[src/rtl/sim_run_ctrl.sv]
// Run controller for CPU simulation benches: holds the core in reset, counts run cycles, records halts.
// Optional per-channel hang watchdog is enabled by defining SIM_RUN_CTRL_WDOG_EN.
module sim_run_ctrl #(
  parameter int NUM_CH      = 1,
  parameter int CNT_W       = 16,
  parameter int RST_CYCLES  = 4,
`ifdef SIM_RUN_CTRL_WDOG_EN
  parameter int MAX_CYCLES  = 20,
  parameter int WDOG_CYCLES = 8
`else
  parameter int MAX_CYCLES  = 20
`endif
) (
  input  logic                    clk,
  input  logic                    reset,
  input  logic                    start,
  input  logic [NUM_CH-1:0]       halt_in,
`ifdef SIM_RUN_CTRL_WDOG_EN
  input  logic [NUM_CH-1:0]       retire,
  output logic [NUM_CH-1:0]       hang,
`endif
  output logic                    cpu_reset,
  output logic                    running,
  output logic                    done,
  output logic                    timeout,
  output logic [CNT_W-1:0]        cycle_count,
  output logic [NUM_CH-1:0]       halt_seen,
  output logic [NUM_CH*CNT_W-1:0] halt_cyc
);

  localparam logic [1:0] S_RST  = 2'd0;
  localparam logic [1:0] S_RUN  = 2'd1;
  localparam logic [1:0] S_DONE = 2'd2;
  localparam logic [1:0] S_TOUT = 2'd3;

  localparam logic [CNT_W-1:0] RST_LAST = CNT_W'(RST_CYCLES - 1);
  localparam logic [CNT_W-1:0] RUN_LAST = CNT_W'(MAX_CYCLES - 1);
  localparam logic [CNT_W-1:0] CNT_ONE  = CNT_W'(1);

  logic [1:0]        state;
  logic [CNT_W-1:0]  rst_cnt;
  logic [NUM_CH-1:0] new_halt;
  logic              all_h;
  logic              force_tout;
  logic              restart;

  // A channel counts as halted this cycle if it was already captured or is halting now.
  assign new_halt = halt_in & ~halt_seen;
  assign all_h    = &(halt_seen | halt_in);
  assign restart  = ((state == S_DONE) || (state == S_TOUT)) && start;

  assign cpu_reset = (state == S_RST);
  assign running   = (state == S_RUN);
  assign done      = (state == S_DONE);
  assign timeout   = (state == S_TOUT);

`ifdef SIM_RUN_CTRL_WDOG_EN
  localparam int IDLE_W = $clog2(WDOG_CYCLES + 1);
  localparam logic [IDLE_W-1:0] WDOG_LAST = IDLE_W'(WDOG_CYCLES - 1);
  localparam logic [IDLE_W-1:0] IDLE_ONE  = IDLE_W'(1);

  logic [NUM_CH-1:0][IDLE_W-1:0] idle_cnt;

  assign force_tout = |hang;

  // Idle counters stop once their channel has hung; hang stays set until reset or restart.
  always_ff @(posedge clk or posedge reset) begin
    if (reset) begin
      idle_cnt <= '0;
      hang     <= '0;
    end else if (restart) begin
      idle_cnt <= '0;
      hang     <= '0;
    end else if (state == S_RUN) begin
      for (int i = 0; i < NUM_CH; i++) begin
        if (retire[i] || halt_seen[i]) begin
          idle_cnt[i] <= '0;
        end else if (!hang[i]) begin
          idle_cnt[i] <= idle_cnt[i] + IDLE_ONE;
          if (idle_cnt[i] == WDOG_LAST) hang[i] <= 1'b1;
        end
      end
    end
  end
`else
  assign force_tout = 1'b0;
`endif

  always_ff @(posedge clk or posedge reset) begin
    if (reset) begin
      state       <= S_RST;
      rst_cnt     <= '0;
      cycle_count <= '0;
      halt_seen   <= '0;
      halt_cyc    <= '0;
    end else begin
      case (state)
        S_RST: begin
          if (rst_cnt == RST_LAST) begin
            state   <= S_RUN;
            rst_cnt <= '0;
          end else begin
            rst_cnt <= rst_cnt + CNT_ONE;
          end
        end
        S_RUN: begin
          for (int i = 0; i < NUM_CH; i++) begin
            if (new_halt[i]) halt_cyc[i*CNT_W +: CNT_W] <= cycle_count;
          end
          halt_seen   <= halt_seen | halt_in;
          cycle_count <= cycle_count + CNT_ONE;
          // A halt completing on the last allowed cycle still counts as DONE.
          if (all_h) begin
            state <= S_DONE;
          end else if (force_tout || (cycle_count == RUN_LAST)) begin
            state <= S_TOUT;
          end
        end
        default: begin
          if (start) begin
            state       <= S_RST;
            rst_cnt     <= '0;
            cycle_count <= '0;
            halt_seen   <= '0;
            halt_cyc    <= '0;
          end
        end
      endcase
    end
  end

endmodule

[config.mk]
export PLATFORM = asap7
export DESIGN_NAME = sim_run_ctrl
export DESIGN_NICKNAME = d
export VERILOG_FILES = /design/src/rtl/sim_run_ctrl.sv
export SDC_FILE = /design/constraint.sdc
export NUM_CORES = 1
export LEC_CHECK = 0
export ABC_AREA = 1
export BUFFER_PORTS_ARGS = -buffer_cell BUFx3_ASAP7_75t_R
export CAP_MARGIN = 10
export CORE_MARGIN = 1.2
export CORE_UTILIZATION = 50
export CORNER = WC
export DETAILED_ROUTE_END_ITERATION = 8
export PLACE_DENSITY = 0.73
export SKIP_CTS_REPAIR_TIMING = 1
export SYNTH_ARGS = -nofsm -noshare
export SYNTH_HDL_FRONTEND = slang
export SYNTH_SLANG_ARGS = --single-unit
[constraint.sdc]
# times in ps, capacitances in fF
create_clock -name clk -period 500 [get_ports clk]
set_input_delay 25 -clock clk [delete_from_list [all_inputs] [get_ports clk]]
set_output_delay 25 -clock clk [all_outputs]
set_load 3 [all_outputs]
* Yosys cells after proc, flatten, opt, wreduce, memory -nomap -nowiden
Cells that the tools add are included. W data, S select, Z words.
Operators by class: bitwise logic cells 5, muxes and demuxes 13, reductions and logical operators 8, equal/unequal tests 8, add/sub/neg operators 2
Operators with widths (count):
- $pmux W16 S2 | 3
- $mux W16 | 3
- $add A16 B1 Y16 const B | 2
- $eq A16 B2 Y1 const B | 1
- $eq A16 B5 Y1 const B | 1
- $mux W2 | 4
- $reduce_and A3 Y1 | 2
- $eq A2 B2 Y1 const B | 2
- $ne A2 B1 Y1 const B | 2
- $pmux W2 S2 | 1
- $reduce_and A2 Y1 | 2
- $reduce_bool A2 Y1 | 2
- $ne A3 B1 Y1 const B | 1
- $not A1 Y1 | 3
- $reduce_bool A3 Y1 | 1
- $eq A2 B1 Y1 const B | 1
- $logic_not A2 Y1 | 1
- $pmux W1 S2 | 1
- $and A1 B1 Y1 | 1
- $mux W1 | 1
- $or A1 B1 Y1 | 1
Word-level totals: register bits after elaboration 51, output and inout bits 37

* Logic depth before layout (Yosys ltp)
depth after elaboration 4, mapped depth 8

* Worst setup path before layout
Ideal clock, no wire load.
kind register to register, start register state[0], end register halt_cyc[0], period minus slack after synthesis 387.0 ps, data required time 466.0 ps, arrival time 353.0 ps, buffers on the path 1, stages on the path, launching flop included 7, setup slack 113.0 ps, cell sequence DFFASRHQNx1 INVx3 NAND2x2 OR3x2 NAND2x2 BUFx3 AO21x2
On the way: longest elaborated chain between the ends 3, elaborated cells between the ends (all ways) 7
RTL lines:
- start: declaration | RTL line 40 | logic [1:0] state;
- start signal: assignment | RTL line 91 | state <= S_RST;
- start signal: assignment | RTL line 100 | state <= S_RUN;
- start signal: assignment | RTL line 114 | state <= S_DONE;
- $eq A2 B1 Y1 or $logic_not A2 Y1 (tied branches) | RTL line 97 | case (state)
- $ne A2 B1 Y1 (no line) (tied with other cells)
- $reduce_and A3 Y1 (no line)
- end signal: indexed assignment | RTL line 108 | if (new_halt[i]) halt_cyc[i*CNT_W +: CNT_W] <= cycle_count;
- end: declaration | RTL line 28 | output logic [NUM_CH*CNT_W-1:0] halt_cyc
Parallel ways exist; a longest one is shown, timed or not. A chain may end at the register's enable or synchronous reset.

* Worst setup path after layout
start register state[1], end register halt_cyc[11]
Same word-level chain as after synthesis.

==> out/metrics.cfg <==
[outcome]
status = complete, no violations

[sta]
setup_tns_ps = 0
fin_crit_ps = 464
setup_violations = 0
finClkSkew_ps = 10.5
whs_ps = 0.608
post-route-period-util = 0.929
fmax_mhz = 2150
max_slew_margin = 0.316
slew_violations = 0
rsz0062_at_grt = false
tightest_slew_ps = 219
fin_ws_ps = 35.7
hold_viol_final = 0

[placement]
io_buffers = 40
gp_congestion = 0.532
hpwlAfterDp_um = 679
dp_cells = 512
dpl_cell_area_um2 = 53.7
preCtsSetupSlack_ps = 42.8

[critical_path]
cp_data_arrival_time_ps = 552
ff2ff_setup_slack_ps = 36
rr_endpoint = halt_cyc[11]
path_buf_inv = 1
r2r_cells = 5
cp_slowest_cell = DFFASRHQNx1
crit_family = simple AND/OR/NAND/NOR gates
slowest_delay_ps = 163
path_cells = NOR2x2 > INVx3 > NAND2x2 > NOR2x1 > AO21x2
required_ps = 588
timing_worst_setup_path_type = reg2reg
worstReg2RegStart = state[1]
critPathMaxFanout = 24
cp-start-kind = register
cp-end-kind = register

[routing]
via_per_inst = 6.08
wirelength_m2_um = 356
vias = 3184
drtIter0Drc = 91
avgRoutedWirePerCell_um = 1.66
drcViolationCount = 0
firstDrtPassIters = 2
routed.top_layer = M5
wl_um = 871
ant_nets = 0
routed-wl-m3_um = 419
wl_m4_um = 79

[die]
ios = 41
dieHeight_um = 12.1
core-area_um2 = 90.8
initial_utilization = 0.518
rows = 35
die_x_um = 12.1
dieArea_um2 = 146

[power]
peakVddDrop_v = 0.00261
cellLeakagePower_nw = 591
powerDensity_mw_per_mm2 = 5740

[clock_network]
cts.htree.levels = 2
cts-root-buf = BUFx2
cts_tree = done
clk_latency_ps = 88
clk_pin_slew_worst_paths_ps = 76
cts_buffer_depth = 2
clock-sinks = 51
cts_buffers = 5

[logic_synthesis]
synthFlopType = DFFASRHQNx1
synth_area_leader_cell = DFFASRHQNx1
ys_ff_latch = 51
synth.avg_cell_area_um2 = 0.130
synthCells = 362
netlist_area_um2 = 47.1
yosysWarnings = 1
yosysMostFrequentCell = NOR2x1
synth_commonest_cells = NOR2x1 (73), INVx1 (57), DFFASRHQNx1 (51)
yosysSeqAreaShare = 0.411
async_flop_share = 1.00
synth_cell_types = 32
synth_top_area_frac = 0.411
synth_area_leaders = DFFASRHQNx1 (41%), NOR2x1 (14%), NAND2x1 (7.6%), INVx1 (5.3%), AO21x1 (3.9%)

[global_routing]
grt_usage = 0.0743
grt_max_degree = 33
gr-total-overflow = 0
grt_pass1_vias = 2972
grt_pass1_wl_mm = 1.45

[flow_run]
cap_viol_max_count = 0

[finish]
drive_above_1_share = 0.214
final_cell_area_um2 = 54.6
fin_cells = 524
diodes = 0
nets = 457
syn2layout_area_growth_pct = 16.0

[worst_hold_path]
min_path_type = in2async

==> report_power, final <==
| group | total (mW) | leakage (nW) | internal, mW | switching, mW |
|---|---|---|---|---|
| logic | 0.164 | 485 | 0.0576 | 0.105 |
| clock network | 0.0418 | 8.25 | 0.0105 | 0.0313 |
| registers | 0.108 | 97.6 | 0.0864 | 0.0215 |
==> layout by cell type, fill, tap and decap left out, types with 4 or more instances in the layout <==
cell	instances
OAI21x1	9
INVx1	56
INVx2	7
OR4x1	4
NOR2x1	73
NAND2x1	41
OA21x2	4
NAND3x1	11
AND3x1	7
DFFASRHQNx1	51
AOI21x1	15
AOI22x1	8
BUFx2	10
AND2x2	14
AO21x1	21
INVx3	4
AO21x2	8
BUFx3	42
TIEHIx1	51
==> registers in the layout, indices dropped and copies added, names as in the netlist <==
name,count
state,2
rst_cnt,16
cycle_count,16
halt_cyc,16
halt_seen,1
==> worst max path at each step <==
| stage | start | end | depth (start not counted) |
|---|---|---|---|
| floorplan | state[0] | halt_cyc[0] | 6 |
| global placement | state[1] | halt_cyc[1] | 5 |
| detailed placement | state[1] | halt_cyc[11] | 5 |
| CTS | state[1] | halt_cyc[11] | 5 |
| global route | state[1] | halt_cyc[11] | 5 |
| finish | state[1] | halt_cyc[11] | 5 |
==> final cells by class <==
type / count / area [um2]
tie cells: 51 / 2.23
multi-input cells: 232 / 23.3
fillers: 556 / 36.2
clock buffers: 5 / 0.365
clock inverters: 3 / 0.233
repair buffers: 47 / 4.04
well taps: 70 / 2.04
flip-flops and latches: 51 / 19.3
inverters: 65 / 3.00
==> worst min-delay path: stages <==
cell	delay, ps
BUFx2	23
BUFx3	25
INVx2	81
==> metal layers <==
metal | global-route usage | vias up
M7 | 0 | -
M6 | 0 | 0
M5 | 0.0119 | 0
M4 | 0.0204 | 22
M3 | 0.148 | 179
M2 | 0.181 | 1727
M1 | - | 1256
==> logic make-up after synthesis <==
logic type | synth area share
AO/OA/AOI/OAI | 0.166
flip-flops | 0.411
buffers and inverters | 0.0923
other | 0.000929
AND/OR/NAND/NOR | 0.327
XOR/XNOR | 0.00341
==> metrics by stage <==
step	utilization	total power [mW]
floorplan	-	0.251
global placement	0.591	0.273
detailed placement	0.591	0.274
CTS	0.598	0.315
global route	0.601	0.328
finish	0.601	0.313
Power figures use the tool's default switching activity.
